--- src/rtl/vga_pkg.sv ---
// Shared VGA definitions: memory-port control, colour type, fill-engine states
// and the pixel address helper used by the fill and blit blocks.
package vga_pkg;

    typedef struct packed {
        logic       memRead;
        logic       memWrite;
        logic [3:0] byteEn;
    } mem_ctrl_t;

    typedef logic [31:0] vga_color_t;

    typedef enum logic [1:0] {
        IDLE = 2'd0,
        FILL = 2'd1,
        SWAP = 2'd2,
        DONE = 2'd3
    } vga_fill_state_t;

    localparam logic [31:0] VGA_PXL_BASE  = 32'h1002_0000;
    localparam logic [31:0] VGA_SWAP_ADDR = 32'h1003_0000;

    // Byte offset of pixel (x,y) inside the pixel window: row-major with a
    // 256-pixel pitch, one 32-bit word per pixel.
    function automatic logic [31:0] vga_pxl_addr(input logic [7:0] x, input logic [7:0] y);
        return {14'd0, y, x, 2'b00};
    endfunction

endpackage

--- src/rtl/vga_rect_clip.sv ---
// Combinational rectangle clipper: clamps the rectangle's far edges to the
// frame and flags rectangles that cover no visible pixel.
module vga_rect_clip #(
    parameter int FRAME_W = 160,
    parameter int FRAME_H = 120
) (
    input  logic [7:0] x0_i,
    input  logic [7:0] y0_i,
    input  logic [8:0] w_i,
    input  logic [8:0] h_i,
    output logic [9:0] xe_o,
    output logic [9:0] ye_o,
    output logic       empty_o
);

    logic [9:0] x_end;
    logic [9:0] y_end;

    // Far edges in 10 bits so x0+w never wraps, then clamp to the frame.
    always_comb begin
        x_end   = {2'b00, x0_i} + {1'b0, w_i};
        y_end   = {2'b00, y0_i} + {1'b0, h_i};
        xe_o    = (x_end > 10'(FRAME_W)) ? 10'(FRAME_W) : x_end;
        ye_o    = (y_end > 10'(FRAME_H)) ? 10'(FRAME_H) : y_end;
        empty_o = ({2'b00, x0_i} >= 10'(FRAME_W)) || ({2'b00, y0_i} >= 10'(FRAME_H))
                  || (w_i == 9'd0) || (h_i == 9'd0);
    end

endmodule

--- src/rtl/vga_rect_fill.sv ---
// Rectangle-fill engine: writes one clipped pixel per unstalled cycle onto the
// VGA memory write port, optionally followed by the buffer-swap write.
module vga_rect_fill
    import vga_pkg::*;
#(
    parameter int          FRAME_W   = 160,
    parameter int          FRAME_H   = 120,
    parameter logic [31:0] PXL_BASE  = VGA_PXL_BASE,
    parameter logic [31:0] SWAP_ADDR = VGA_SWAP_ADDR
) (
    input  logic        i_clk,
    input  logic        i_reset_n,
    input  logic        i_start,
    input  logic [7:0]  i_x0,
    input  logic [7:0]  i_y0,
    input  logic [8:0]  i_w,
    input  logic [8:0]  i_h,
    input  logic [31:0] i_color,
    input  logic        i_swap,
    input  logic        i_stall,
    output logic [31:0] o_pxlAddr,
    output logic [31:0] o_pxlData,
    output mem_ctrl_t   o_ctrlVGA,
    output logic        o_busy,
    output logic        o_done
);

    vga_fill_state_t state_q;
    logic [7:0]      x_q, y_q, x0_q;
    logic [9:0]      xe_q, ye_q;
    vga_color_t      color_q;
    logic            swap_q;
    logic [31:0]     addr_q, data_q;
    mem_ctrl_t       ctrl_q;
    logic            busy_q, done_q;

    logic [9:0]      xe_d, ye_d;
    logic            empty_d;
    logic            x_last, y_last;

    vga_rect_clip #(
        .FRAME_W(FRAME_W),
        .FRAME_H(FRAME_H)
    ) u_clip (
        .x0_i   (i_x0),
        .y0_i   (i_y0),
        .w_i    (i_w),
        .h_i    (i_h),
        .xe_o   (xe_d),
        .ye_o   (ye_d),
        .empty_o(empty_d)
    );

    // End-of-row / end-of-rectangle detection on the current pixel.
    always_comb begin
        x_last = (({2'b00, x_q} + 10'd1) == xe_q);
        y_last = (({2'b00, y_q} + 10'd1) == ye_q);
    end

    // Fill FSM with X/Y raster counters; port outputs are registered and
    // default to zero every cycle so only real writes show memWrite.
    always_ff @(posedge i_clk) begin
        if (!i_reset_n) begin
            state_q <= IDLE;
            x_q     <= '0;
            y_q     <= '0;
            x0_q    <= '0;
            xe_q    <= '0;
            ye_q    <= '0;
            color_q <= '0;
            swap_q  <= 1'b0;
            addr_q  <= '0;
            data_q  <= '0;
            ctrl_q  <= '0;
            busy_q  <= 1'b0;
            done_q  <= 1'b0;
        end else begin
            addr_q <= '0;
            data_q <= '0;
            ctrl_q <= '0;
            done_q <= 1'b0;
            case (state_q)
                IDLE: begin
                    if (i_start) begin
                        x_q     <= i_x0;
                        y_q     <= i_y0;
                        x0_q    <= i_x0;
                        xe_q    <= xe_d;
                        ye_q    <= ye_d;
                        color_q <= i_color;
                        swap_q  <= i_swap;
                        busy_q  <= 1'b1;
                        if (empty_d) begin
                            state_q <= i_swap ? SWAP : DONE;
                        end else begin
                            state_q <= FILL;
                        end
                    end
                end
                FILL: begin
                    if (!i_stall) begin
                        ctrl_q.memWrite <= 1'b1;
                        addr_q          <= PXL_BASE + vga_pxl_addr(x_q, y_q);
                        data_q          <= color_q;
                        if (x_last) begin
                            x_q <= x0_q;
                            if (y_last) begin
                                state_q <= swap_q ? SWAP : DONE;
                            end else begin
                                y_q <= y_q + 8'd1;
                            end
                        end else begin
                            x_q <= x_q + 8'd1;
                        end
                    end
                end
                SWAP: begin
                    if (!i_stall) begin
                        ctrl_q.memWrite <= 1'b1;
                        addr_q          <= SWAP_ADDR;
                        data_q          <= '0;
                        state_q         <= DONE;
                    end
                end
                DONE: begin
                    done_q  <= 1'b1;
                    busy_q  <= 1'b0;
                    state_q <= IDLE;
                end
                default: state_q <= IDLE;
            endcase
        end
    end

    assign o_pxlAddr = addr_q;
    assign o_pxlData = data_q;
    assign o_ctrlVGA = ctrl_q;
    assign o_busy    = busy_q;
    assign o_done    = done_q;

endmodule

--- config.mk ---
export PLATFORM = asap7
export DESIGN_NAME = vga_rect_fill
export DESIGN_NICKNAME = d
export VERILOG_FILES = /design/src/rtl/vga_pkg.sv /design/src/rtl/vga_rect_clip.sv /design/src/rtl/vga_rect_fill.sv
export SDC_FILE = /design/constraint.sdc
export NUM_CORES = 1
export LEC_CHECK = 0
export ABC_CLOCK_PERIOD_IN_PS = 637
export BUFFER_PORTS_ARGS = -buffer_cell BUFx2_ASAP7_75t_R
export CORE_MARGIN = 1
export CORE_UTILIZATION = 45
export CORNER = WC
export DETAILED_ROUTE_END_ITERATION = 6
export GPL_TIMING_DRIVEN = 0
export MAX_ROUTING_LAYER = M5
export PLACE_DENSITY_LB_ADDON = 0.25
export RECOVER_POWER = 25
export SYNTH_ARGS = -nofsm -noshare
export SYNTH_HDL_FRONTEND = slang
export SYNTH_SLANG_ARGS = --single-unit
--- constraint.sdc ---
# times in ps, capacitances in fF
create_clock -name i_clk -period 637 [get_ports i_clk]
set_input_delay 63.7 -clock i_clk [delete_from_list [all_inputs] [get_ports i_clk]]
set_output_delay 63.7 -clock i_clk [all_outputs]
set_load 2 [all_outputs]
### Word level (Yosys, flattened, before mapping)

Cells that the tools add are included.

| storage, ports and cells | value |
|---|---|
| register bits | 151 |
| input port bits | 71 |
| output and inout port bits | 72 |
| word-level logic and storage cells | 82 |

| cells by class | value |
|---|---|
| add/subtract/negate cells | 7 |
| $lt $le $gt $ge | 4 |
| equal/unequal tests | 11 |
| muxes and demuxes | 27 |
| bitwise operators | 2 |
| reductions and logical operators | 16 |

Operators with widths:

| cell | count |
|---|---|
| $pmux 30 s2 | 1 |
| $mux 8 | 7 |
| $pmux 8 s2 | 2 |
| $add 29x18->30 const A | 1 |
| $mux 30 | 1 |
| $mux 29 | 1 |
| $add 8x9->10 | 2 |
| $eq 9x10->1 | 2 |
| $mux 10 | 2 |
| $add 8x1->9 const B | 2 |
| $logic_not 9->1 | 2 |
| $add 8x1->8 const B | 2 |
| $mux 2 | 6 |
| $ne 2x2->1 const B | 6 |
| $gt 10x7->1 const B | 1 |
| $gt 10x8->1 const B | 1 |
| $reduce_and 5->1 | 2 |
| $ge 8x7->1 const B | 1 |
| $ge 8x8->1 const B | 1 |
| $pmux 2 s4 | 1 |
| $reduce_and 2->1 | 3 |
| $mux 1 | 5 |
| $eq 2x2->1 const B | 2 |
| $reduce_bool 2->1 | 2 |
| other kinds (8) | 11 |

### Longest topological paths before layout

Gate-level depths: netlist of run 1.

| logic depth | value |
|---|---|
| depth after elaboration | 7 |
| mapped depth | 12 |
| mapped depth without buffers | 11 |

### By module

Synthesis of run 1 repeated with hierarchy kept, for this count alone.

| unflattened totals | value |
|---|---|
| cells, all modules | 818 |
| area, all modules | 103.256 um2 |

Modules (own cells, without submodules):

| module | times used | cells each | area an instance (um2) | seq. area each (um2) |
|---|---|---|---|---|
| vga_rect_fill | 1 | 691 | 88.661 | 38.491 |
| vga_rect_clip | 1 | 127 | 14.595 | 0.000 |

### Worst setup path after synthesis of run 1

No wires, ideal clock.

| path | value |
|---|---|
| path kind | register to register |
| from | register y_q[4] |
| to | register y_q[3] |
| setup time | 7.9 ps |
| arrival | 596.8 ps |
| required time | 629.1 ps |
| path slack | 32.3 ps |
| stages on the path, launching flop included | 10 |
| buffers on the path | 2 |
| clock period less this slack | 604.7 ps |
| cell sequence | DFFHQNx1 OR5x1 OR4x1 OA211x2 OR5x1 BUFx6f OAI21x1 NOR2x2 OA211x2 BUFx6f |

| on the way | value |
|---|---|
| cells in the longest elaborated chain, start to end | 4 |

RTL lines:

| element | line | source |
|---|---|---|
| start, declared | vga_rect_fill.sv:29 | `logic [7:0] x_q, y_q, x0_q;` |
| start signal, assigned | vga_rect_fill.sv:86 | `y_q <= i_y0;` |
| start signal, assigned | vga_rect_fill.sv:110 | `y_q <= y_q + 8'd1;` |
| $add 8x1->9 | vga_rect_fill.sv:57 | `y_last = (({2'b00, y_q} + 10'd1) == ye_q);` |
| $eq 9x10->1 | vga_rect_fill.sv:57 |  |
| $ne 2x2->1 (no line) | -- |  |
| $reduce_and 5->1 (no line) | -- |  |

No other way between the ends.
A chain may end at the register's enable or synchronous reset.

### Worst setup path in the final report of run 1

| path | value |
|---|---|
| from | register x_q[4] |
| to | register y_q[4] |

| on the way | value |
|---|---|
| cells in the longest elaborated chain, start to end | 4 |

RTL lines:

| element | line | source |
|---|---|---|
| start, declared | vga_rect_fill.sv:29 |  |
| start signal, assigned | vga_rect_fill.sv:85 | `x_q <= i_x0;` |
| start signal, assigned | vga_rect_fill.sv:106 | `x_q <= x0_q;` |
| start signal, assigned | vga_rect_fill.sv:113 | `x_q <= x_q + 8'd1;` |
| $add 8x1->9 | vga_rect_fill.sv:56 | `x_last = (({2'b00, x_q} + 10'd1) == xe_q);` |
| $eq 9x10->1 | vga_rect_fill.sv:56 |  |
| $ne 2x2->1 (no line) | -- |  |
| $reduce_and 5->1 (no line) | -- |  |

No other way between the ends.

==> results of run 1 <==
## synth_stat cells, types with 13 or more instances
master    number  area [µm²]
DFFHQNx1     127        37.0
BUFx2        115        8.38
INVx1         92        4.02
NOR2x1        66        5.77
NAND2x1       65        5.69
OA211x2       61        7.12
OR3x1         25        2.19
XNOR2x2       20        3.21
XOR2x2        19        3.05
AND3x1        17        1.49
AO21x1        16        1.40
OA21x2        16        1.63
AND2x2        15        1.31
OAI21x1       13        1.52
OR4x1         13        1.33
## routing by layer
metal | vias up | part of all wire [%] | track usage, %
M1 | 2787 | - | -
M2 | 3507 | 43 | 20.7
M3 | 367 | 43 | 14.8
M4 | 88 | 8.9 | 2.35
M5 | 0 | 4.6 | 3.31
M6 | 0 | 0 | -
M7 | - | 0 | -
## layout make-up
cell class	instances	share of cell area (%)
tap	108	2.69
tie	19	0.709
inverter	92	3.43
timing repair buffer	136	8.46
clock buffer	24	4.23
multi-input combinational	424	40.0
buffer	122	8.11
sequential	127	31.6
clock inverter	8	0.809
## per-stage QoR
stage | utilization (%) | TNS (ps) | setup slack [ps] | hold WS, ps
3_5_place_dp | 51.5 | 0 | 0.126 | 83.7
3_3_place_gp | 51.5 | 0 | 0.817 | 83.0
6_report | 54.9 | 0 | 8.75 | 11.9
5_1_grt | 54.9 | -6.29 | -2.61 | 4.58
4_1_cts | 54.4 | 0 | 0.269 | 10.8
2_1_floorplan | - | 0 | 32.3 | 81.9
## what timing repair did
| item | in CTS | in global routing |
|---|---|---|
| resized for setup | 0 | 4 |
| hold buffers | 0 | 0 |
| pin swaps | 0 | 6 |
| setup buffers | 2 | 15 |
| setup endpoints to repair | 4 | 10 |
## worst reg2reg max path, stage by stage, from the launching register on
cell      delay, ps
DFFHQNx1        115
OR5x1           105
OR3x1            72
XOR2x2           63
XNOR2x2          66
OA31x2           59
OR3x1            52
OA211x2          57
BUFx6f           28
## cells by family (layout without fill, tap and decap cells)
| family | Yosys count | count (layout) | share of synthesized area [%] |
|---|---|---|---|
| other | 1 | 19 | 0.0449 |
| adder cells (fa/ha/maj) | 14 | 14 | 2.19 |
| AO/OA/AOI/OAI | 146 | 146 | 18.5 |
| AND/OR/NAND/NOR | 225 | 225 | 21.0 |
| flip-flops | 127 | 127 | 38.0 |
| buffers and inverters | 214 | 382 | 13.8 |
| XOR/XNOR | 39 | 39 | 6.43 |
## power groups by stage
stage	Sequential (mW)	Combinational, mW	Clock [mW]
2_1_floorplan	0.285	0.272	0
3_3_place_gp	0.288	0.311	0
3_5_place_dp	0.289	0.313	0
4_1_cts	0.280	0.318	0.214
5_1_grt	0.282	0.344	0.220
6_report	0.280	0.327	0.211
## worst max path at each step
| stage | from | endpoint |
|---|---|---|
| finish | x_q[4]$_SDFFE_PN0P_ | y_q[4]$_SDFFE_PN0P_ |
| global route | y_q[0]$_SDFFE_PN0P_ | y_q[3]$_SDFFE_PN0P_ |
| CTS | y_q[2]$_SDFFE_PN0P_ | y_q[5]$_SDFFE_PN0P_ |
| detailed placement | y_q[4]$_SDFFE_PN0P_ | y_q[3]$_SDFFE_PN0P_ |
| global placement | y_q[4]$_SDFFE_PN0P_ | y_q[4]$_SDFFE_PN0P_ |
| floorplan | y_q[4]$_SDFFE_PN0P_ | y_q[3]$_SDFFE_PN0P_ |
## sequential cells by signal, indices dropped and copies added, names as in the netlist
| register | flops |
|---|---|
| y_q | 8 |
| o_pxlData | 32 |
| o_ctrlVGA | 1 |
| swap_q | 1 |
| ye_q | 7 |
| o_done | 1 |
| o_pxlAddr | 18 |
| color_q | 32 |
| x0_q | 8 |
| x_q | 8 |
| state_q | 2 |
| o_busy | 1 |
| xe_q | 8 |
==> summary.md, run 1 <==
| Metric | Value |
|---|---|
| FP Rows | `54` |
| Worst-path clk slew | `22 ps` |
| Lkg Pwr | `1450 nW` |
| Area of the multi-input gates | `46.8 µm²` |
| Port bufs | `119` |
| Final ANT Viol Nets | `0` |
| Slew @ Worst Pin | `101 ps` |
| Root Buffer | `BUFx4` |
| Congestion Overflow GR | `0` |
| First-pass GRT wire length | `3.01 mm` |
| Worst path required time | `751 ps` |
| Clock Latency Late Sink | `125 ps` |
| Setup slack, reg-to-reg | `9 ps` |
| Syn_area_per_cell | `0.127 µm²` |
| Critical path arrival | `742 ps` |
| Cell depth of the worst hold path | `3` |
| Vias in the first global route | `6277` |
| Die area | `279 µm²` |
| Min-delay worst type | `input pin to flop` |
| Non-filler cells, final | `1060` |
| Pwr/cell area | `6990 mW/mm²` |
| Crit Path Max Fanout | `8` |
| Worst r2r src | `x_q[4]$_SDFFE_PN0P_` |
| DR WL M3 | `826 µm` |
| Part of the power in registers | `34.2%` |
| Register bit total from synthesis | `127` |
| DR pass1 iterations | `4` |
| R2r worst-path depth | `8` |
| Gr usage total | `10.9%` |
| DRC viols | `0` |
| Fin area | `117 µm²` |
| Largest net degree at the start of global routing | `17` |
| Delay-heaviest family, CP | `simple AND/OR/NAND/NOR gates` |
| CTS H-tree lvls | `4` |
| Fmax | `1590 MHz` |
| Critical path's most frequent cell | `OR3x1` |
| Initial core utilization | `45.6%` |
| Setup CP Type | `flop to flop` |
| Fin crit period | `628 ps` |
| Height of the die | `16.7 µm` |
| Io pins | `143` |
| Worst Hold Launch | `i_x0[0]` |
| Core area | `213 µm²` |
| Worst Setup Start Kind | `flop` |
| Most frequent cells in the layout | `249 x BUFx2, 127 x DFFHQNx1, 92 x INVx1` |
| Final setup fails | `0` |
| Crit path depth | `8` |
| Fill count | `1168` |
| Placer congestion estimate | `0.583` |
| Setup crit end kind | `flop` |
| Tot Pwr | `0.819 mW` |
| Max incr delay on CP | `115 ps` |
| DR WL/cell | `1.80 µm` |
| TritonCTS clock tree | `built` |
| Comb pwr share | `40.0%` |
| Synthesis-to-finish area growth | `20.4%` |
| Status | `finished, final reports clean` |
| Final Hold Viols | `0` |
| Clock network power share | `25.8%` |
| Most used DFF post-synth | `DFFHQNx1` |
| # diodes | `0` |
| Commonest non-fill, non-tap cell in the layout | `BUFx2` |
| Placed cell count | `1011` |
| DR iter-0 viols | `132` |
| Max_slew headroom | `68.5%` |
| Clock skew | `10.7 ps` |
| M2 Wirelength | `821 µm` |
| VDD IR max | `2.32 mV` |
| Cts bufs inserted | `17` |
| Post-synthesis sequential area ratio | `38.0%` |
| Chip Width | `16.7 µm` |
| Buffer and inverter count on the worst path | `1` |
| Final period util | `98.6%` |
| Drt total wl | `1.91 mm` |
| Longest Clk Path Bufs | `2` |
| Fin. max-slew vios | `0` |
| Layout Nets | `1014` |
| Share of cells above drive strength 1 | `47.1%` |
| Dpl cell area | `110 µm²` |
| Mapped cell area | `97.3 µm²` |
| Crit-path slowest cell | `DFFHQNx1` |
| Yosys warns | `1` |
| # clock sinks | `127` |
| DR WL M4 | `169 µm` |
| Max Cap Viol | `0` |
| DPL Wire Length | `1.45 mm` |
| Register area | `37.0 µm²` |
| Synth cell types | `35` |
| Worst path cell trace | `OR5x1 -> OR3x1 -> XOR2x2 -> XNOR2x2 -> OA31x2 -> OR3x1 -> OA211x2 -> BUFx6f` |
| Reg-to-Reg End | `y_q[4]$_SDFFE_PN0P_` |
| Via count | `6749` |
| Async S/R FF share, synth | `0%` |
| Vias per cell | `6.37` |
| Sw frac | `31.7%` |
| Internal Power | `0.558 mW` |
| Instance count of the mapped netlist | `766` |
| Psw | `0.259 mW` |
| Min-Delay Endpoint | `x_q[0]$_SDFFE_PN0P_` |
Power figures use the tool's default switching activity.
==> run 2, diff against run 1 <==
--- a/config.mk
+++ b/config.mk
@@ -5,7 +5,7 @@
 export SDC_FILE = /design/constraint.sdc
 export NUM_CORES = 1
 export LEC_CHECK = 0
-export ABC_CLOCK_PERIOD_IN_PS = 637
+export ABC_CLOCK_PERIOD_IN_PS = 600
 export BUFFER_PORTS_ARGS = -buffer_cell BUFx2_ASAP7_75t_R
 export CORE_MARGIN = 1
 export CORE_UTILIZATION = 45
==> constraint.sdc (replaced) <==
# times in ps, capacitances in fF
create_clock -name i_clk -period 600 [get_ports i_clk]
set_input_delay 60 -clock i_clk [delete_from_list [all_inputs] [get_ports i_clk]]
set_output_delay 60 -clock i_clk [all_outputs]
set_load 2 [all_outputs]
==> run 2 against run 1 <==
  * The run now ends with setup timing unresolved
  * Via count decreased by 0.86%
  * Clock power up 18%
  * Sequential power increased by 6%
  * Critical path type unchanged
  * Clock-buffer cell count is 2 lower
  * Flip-flop and latch count did not move
  * Critical endpoint is now y_q[3]$_SDFFE_PN0P_
  * Sequential share of layout area fell by 0.56 points
  * Critical path depth rose by 1
  * Global-route usage decreased by 0.082 points
  * Wire length down 0.16%
  * Utilization is 0.98 points higher
==> summary.md, run 2 (synthesis results as in run 1) <==
| Metric | Value |
|---|---|
| Share of cells above drive strength 1 | `47.3% (+0.22 points)` |
| Crit Path Max Fanout | `7 (-1)` |
| Fmax | `1660 MHz (+4.3%)` |
| Max Cap Viol | `0 (unchanged)` |
| DR pass1 iterations | `4 (unchanged)` |
| Largest net degree at the start of global routing | `17 (unchanged)` |
| Clock Latency Late Sink | `123 ps (-2 ps)` |
| DR iter-0 viols | `169 (+28%)` |
| Worst Slack Setup Final | `-2.31 ps (-11.1 ps)` |
| TritonCTS clock tree | `built` |
| Setup TNS | `-2.58 ps (-2.58 ps)` |
| Cell depth of the worst hold path | `3 (unchanged)` |
| R2r worst-path depth | `9 (+1)` |
| Vias per cell | `6.29 (-1.2%)` |
| Gr usage total | `10.8% (-0.082 points)` |
| DR WL M4 | `172 µm (+1.8%)` |
| Placer congestion estimate | `0.582 (-0.10%)` |
| Lkg Pwr | `1480 nW (+1.5%)` |
| Fin crit period | `602 ps (-25.9 ps)` |
| Worst-path clk slew | `23 ps (about the same)` |
| CTS H-tree lvls | `4 (unchanged)` |
| Critical path arrival | `717 ps (-25 ps)` |
| Max_slew headroom | `68.8% (+0.26 points)` |
| Final period util | `100% (+1.8 points)` |
| Failing checks | `setup timing` |
| Setup CP Type | `flop to flop` |
| Root Buffer | `BUFx4` |
| Height of the die | `16.7 µm (unchanged)` |
| Via count | `6691 (-0.86%)` |
| M2 Wirelength | `832 µm (+1.3%)` |
| Initial core utilization | `45.6% (unchanged)` |
| DR WL M3 | `812 µm (-1.7%)` |
| Io pins | `143 (unchanged)` |
| Chip Width | `16.7 µm (unchanged)` |
| Cts bufs inserted | `17 (unchanged)` |
| # clock sinks | `127 (unchanged)` |
| Setup crit end kind | `flop` |
| Final ANT Viol Nets | `0 (unchanged)` |
| Final setup fails | `2 (+2)` |
| Worst Setup Start Kind | `flop` |
| # diodes | `0 (unchanged)` |
| DR WL/cell | `1.79 µm (-0.53%)` |
| Congestion Overflow GR | `0 (unchanged)` |
| Drt total wl | `1.90 mm (-0.16%)` |
| Port bufs | `119 (unchanged)` |
| Vias in the first global route | `6151 (-2.0%)` |
| Core area | `213 µm² (unchanged)` |
| VDD IR max | `2.44 mV (+5.1%)` |
| Fin area | `119 µm² (+1.8%)` |
| Dpl cell area | `110 µm² (unchanged)` |
| Synthesis-to-finish area growth | `22.6%` |
| Status | `finished, violations left` |
| First-pass GRT wire length | `2.98 mm (-1.1%)` |
| Die area | `279 µm² (unchanged)` |
| Most frequent cells in the layout | `249 x BUFx2, 127 x DFFHQNx1, 92 x INVx1` |
| Clock skew | `8.23 ps (-2.49 ps)` |
| Layout Nets | `1018 (+0.39%)` |
| Fin. max-slew vios | `0 (unchanged)` |
| Min-delay worst type | `input pin to flop` |
| Setup slack, reg-to-reg | `-2 ps (-11 ps)` |
| DPL Wire Length | `1.46 mm (+0.14%)` |
| RSZ-0062 raised after global routing | `yes` |
| Final Hold Viols | `0 (unchanged)` |
| Commonest non-fill, non-tap cell in the layout | `BUFx2` |
| DRC viols | `0 (unchanged)` |
| Slew @ Worst Pin | `99.8 ps (-0.823 ps)` |
| Pwr/cell area | `7540 mW/mm² (+8.0%)` |
| Longest Clk Path Bufs | `2 (unchanged)` |
| Worst path required time | `715 ps (-36 ps)` |
| FP Rows | `54 (unchanged)` |
-- run 2: cell count changes in the layout (fill, tap and decap cells not counted) --
cell | before | now
INVx3 | 4 | 1
BUFx3 | 2 | 5
CKINVDCx6p67 | 0 | 4
CKINVDCx5p33 | 1 | 2
BUFx10 | 18 | 16
INVx5 | 1 | 2
BUFx24 | 2 | 4
INVx6 | 2 | 1
BUFx4f | 2 | 1
-- run 2: timing repair --
| item | CTS | global route |
|---|---|---|
| hold buffers | 0 | 0 |
| setup endpoints to repair | 12 | 15 |
| gates resized for setup | 2 | 6 |
| setup buffers | 13 | 9 |
| pin swaps | 5 | 9 |
-- run 2: cell type report --
type,instances,area (µm²)
fillers,1167,94.1
multi-input cells,424,46.8
flip-flops and latches,127,37.0
repair buffers,141,10.3
plain buffers,121,9.45
clock buffers,22,5.23
inverters,92,4.02
well taps,108,3.15
clock inverters,10,2.43
tie cells,19,0.831
-- run 2: metal layers --
metal | global-route usage (%) | vias to the layer above | part of all wire (%)
M3 | 14.5 | 359 | 43
M2 | 20.7 | 3458 | 44
M7 | - | - | 0
M1 | - | 2795 | -
M5 | 3.08 | 0 | 4.4
M6 | - | 0 | 0
M4 | 2.54 | 79 | 9.0
-- run 2: path summary, 6_finish.rpt --
| path | start | to |
|---|---|---|
| hold reg to reg | color_q[4]$_SDFFE_PN0P_ | o_pxlData[4]$_SDFF_PP0_ |
| setup reg to reg | y_q[0]$_SDFFE_PN0P_ | y_q[3]$_SDFFE_PN0P_ |
| hold / removal | i_x0[0] | x_q[0]$_SDFFE_PN0P_ |
| setup / recovery | y_q[0]$_SDFFE_PN0P_ | y_q[3]$_SDFFE_PN0P_ |
-- run 2: where the power goes --
part / total (mW) / switching, mW / internal (mW)
clock: 0.250 / 0.0935 / 0.157
combinational: 0.353 / 0.166 / 0.186
sequential: 0.297 / 0.0275 / 0.269
-- run 2: per-stage QoR --
stage / power (mW) / utilization, % / setup WS [ps] / std cells / hold WS, ps
after floorplan: 0.591 / - / 0.746 / 784 / 81.9
after global placement: 0.637 / 51.5 / -29.4 / 1011 / 82.7
after detailed placement: 0.638 / 51.5 / -30.3 / 1011 / 83.6
after CTS: 0.895 / 55.6 / -3.70 / 1056 / 6.52
after global routing: 0.929 / 55.9 / -12.3 / 1064 / 3.70
final: 0.900 / 55.9 / -2.31 / 1064 / 10.9
-- run 2: worst max-delay path, cell delays in order (launching register included) --
cell      delay (ps)
DFFHQNx1          82
BUFx6f            35
OR5x1             95
OR4x1             63
OA211x2           54
OR5x1             80
OAI21x1           55
NOR2x2            43
OA211x2           58
BUFx6f            27
==> run 3, diff against run 2 <==
--- a/config.mk
+++ b/config.mk
@@ -18,3 +18,4 @@
 export SYNTH_ARGS = -nofsm -noshare
 export SYNTH_HDL_FRONTEND = slang
 export SYNTH_SLANG_ARGS = --single-unit
+export TNS_END_PERCENT = 1
==> run 3 against run 2 <==
  * The flow still finishes with violations (setup timing)
  * Hold slack worse by 0.33 ps
  * Design area down 0.67%
  * Clock power barely moved
  * Via count shrank 0.37%
  * Power down 2.3%
  * Utilization fell by 0.38 points
  * Die area unchanged
  * Clock skew up 1.2 ps
  * Critical path depth is 1 higher
  * Critical endpoint is now y_q[4]$_SDFFE_PN0P_
  * Largest cell class unchanged
  * Highest routed layer unchanged
==> summary.md, run 3 (synthesis results as in run 1) <==
| Metric | Value |
|---|---|
| M2 Wirelength | `849 µm (+2.0%)` |
| Fin. max-slew vios | `0 (unchanged)` |
| Commonest non-fill, non-tap cell in the layout | `BUFx2` |
| # clock sinks | `127 (unchanged)` |
| Longest Clk Path Bufs | `2 (unchanged)` |
| Max_slew headroom | `68.1% (-0.68 points)` |
| Drt total wl | `1.89 mm (-0.58%)` |
| # diodes | `0 (unchanged)` |
| WHS | `10.5 ps (-0.326 ps)` |
| DRC viols | `0 (unchanged)` |
| DR pass1 iterations | `4 (unchanged)` |
| Congestion Overflow GR | `0 (unchanged)` |
| Clock Latency Late Sink | `124 ps (about the same)` |
| Worst path cell trace | `BUFx6f -> OR5x1 -> OR4x1 -> OA211x2 -> OR5x1 -> BUFx6f -> OAI21x1 -> BUFx3 -> OR3x1 -> OA211x2` |
| Critical path arrival | `718 ps (about the same)` |
| Layout Nets | `1006 (-1.2%)` |
| Vias in the first global route | `6091 (-0.98%)` |
| Pwr/cell area | `7420 mW/mm² (-1.6%)` |
| Critical path endpoint | `y_q[4]$_SDFFE_PN0P_` |
| Max Cap Viol | `0 (unchanged)` |
| Io pins | `143 (unchanged)` |
| Vias per cell | `6.34 (+0.76%)` |
| R2r worst-path depth | `10 (+1)` |
| Chip Width | `16.7 µm (unchanged)` |
| TritonCTS clock tree | `built` |
| Clock skew | `9.39 ps (+1.15 ps)` |
| Via count | `6666 (-0.37%)` |
| Tot Pwr | `0.879 mW (-2.3%)` |
| Final period util | `103% (+2.6 points)` |
| Min-delay worst type | `input pin to flop` |
| DR WL M4 | `151 µm (-12%)` |
| Crit-path slowest cell | `OR5x1` |
| Pre-CTS setup slack | `-32.5 ps (-2.29 ps)` |
| Setup CP Type | `flop to flop` |
| Initial core utilization | `45.6% (unchanged)` |
| Buffer and inverter count on the worst path | `3 (+1)` |
| Share of cells above drive strength 1 | `46.6% (-0.67 points)` |
| Status | `finished, violations left` |
| Setup crit start | `y_q[0]$_SDFFE_PN0P_` |
| Fill count | `1190 (+2.0%)` |
| Fin crit period | `618 ps (+15.6 ps)` |
| Failing checks | `setup timing` |
| FP Rows | `54 (unchanged)` |
| Final core occ | `55.5% (-0.38 points)` |
| CTS H-tree lvls | `4 (unchanged)` |
| Fmax | `1620 MHz (-2.5%)` |
| DR WL/cell | `1.80 µm (+0.56%)` |
| Worst path required time | `700 ps (-15 ps)` |
| Delay-heaviest family, CP | `simple AND/OR/NAND/NOR gates` |
| Placer congestion estimate | `0.591 (+1.5%)` |
| Worst r2r src | `y_q[0]$_SDFFE_PN0P_` |
| Slew @ Worst Pin | `102 ps (+2.16 ps)` |
| Reg-to-Reg End | `y_q[4]$_SDFFE_PN0P_` |
| RSZ-0062 raised after global routing | `yes` |
| Synthesis-to-finish area growth | `21.7%` |
| Final ANT Viol Nets | `0 (unchanged)` |
| Height of the die | `16.7 µm (unchanged)` |
| Largest net degree at the start of global routing | `17 (unchanged)` |
| Setup slack, reg-to-reg | `-18 ps (-16 ps)` |
| Port bufs | `119 (unchanged)` |
| Setup TNS | `-47.4 ps (-44.9 ps)` |
| Setup crit end kind | `flop` |
| Core area | `213 µm² (unchanged)` |
| VDD IR max | `2.53 mV (+3.6%)` |
| DR iter-0 viols | `150 (-11%)` |
| Final setup fails | `4 (+2)` |
| Worst Slack Setup Final | `-17.9 ps (-15.6 ps)` |
| First-pass GRT wire length | `2.96 mm (-0.77%)` |
| DR WL M3 | `815 µm (+0.37%)` |
| Lkg Pwr | `1450 nW (-1.9%)` |
| Crit path depth | `10 (+1)` |
| DPL Wire Length | `1.45 mm (-0.32%)` |
| Most frequent cells in the layout | `241 x BUFx2, 127 x DFFHQNx1, 92 x INVx1` |
| Final Hold Viols | `0 (unchanged)` |
| Root Buffer | `BUFx4` |
| Worst-path clk slew | `26 ps (+3 ps)` |
| Gr usage total | `10.7% (-0.10 points)` |
| Max incr delay on CP | `95 ps (about the same)` |
| Die area | `279 µm² (unchanged)` |
| Crit Path Max Fanout | `7 (unchanged)` |
| Cts bufs inserted | `17 (unchanged)` |
| Worst Setup Start Kind | `flop` |
## run 3: cell types whose count changed in the layout (fill, tap and decap cells not counted)
cell and change:
BUFx10 +1, BUFx6f -4, BUFx2 -8, CKINVDCx8 +4, CKINVDCx6p67 -3, BUFx4f -1, BUFx24 -1, INVx5 -2
INVx6 +1, CKINVDCx5p33 +2, INVx3 -1
## run 3: cell type report
class	instances	area, µm²	share of cell area [%]
multi-input cells	424	46.8	39.5
flip-flops and latches	127	37.0	31.3
repair buffers	132	9.65	8.15
plain buffers	118	8.94	7.54
clock buffers	21	4.88	4.12
inverters	92	4.02	3.40
clock inverters	11	3.15	2.66
well taps	108	3.15	2.66
tie cells	19	0.831	0.701
## run 3: report_power, final
| part | internal (mW) | switching, mW |
|---|---|---|
| sequential | 0.269 | 0.0305 |
| combinational | 0.174 | 0.157 |
| clock | 0.149 | 0.0984 |
| total | 0.591 | 0.286 |
## run 3: routing by layer
layer | track usage (%) | vias up | share of wire [%]
M5 | 2.86 | 0 | 3.9
M3 | 14.2 | 338 | 43
M6 | - | 0 | 0
M7 | - | - | 0
M4 | 2.35 | 77 | 8.0
M1 | - | 2772 | -
M2 | 21.1 | 3479 | 45
## run 3: stage by stage
step | instances | area, µm²
global placement | 1011 | 110
detailed placement | 1011 | 110
finish | 1052 | 118
global route | 1052 | 118
CTS | 1047 | 118
floorplan | 784 | 98.1
## run 3: worst reg2reg max path, stage by stage (launching register included)
cell and delay [ps]:
DFFHQNx1 82, BUFx6f 38, OR5x1 96, OR4x1 64, OA211x2 57, OR5x1 76, BUFx6f 33, OAI21x1 45
BUFx3 44, OR3x1 23, OA211x2 38
## run 3: timing repair
item / 4_1_cts / 5_1_grt
setup endpoints to repair: 13 / 14
pin swaps: 4 / 11
gates resized for setup: 1 / 6
hold buffers: 0 / 0
setup buffers: 4 / 9
gates cloned: 0 / 0
## run 3: worst min-delay path by stage
stage	from	end	slack [ps]	cells after the start
after global routing	i_color[17]	color_q[17]$_SDFFE_PN0P_	0.2	3
after floorplan	color_q[24]$_SDFFE_PN0P_	o_pxlData[24]$_SDFF_PP0_	82	1
after global placement	color_q[25]$_SDFFE_PN0P_	o_pxlData[25]$_SDFF_PP0_	83	1
final	i_color[17]	color_q[17]$_SDFFE_PN0P_	11	3
after CTS	i_x0[0]	x_q[0]$_SDFFE_PN0P_	7	3
after detailed placement	color_q[13]$_SDFFE_PN0P_	o_pxlData[13]$_SDFF_PP0_	84	1
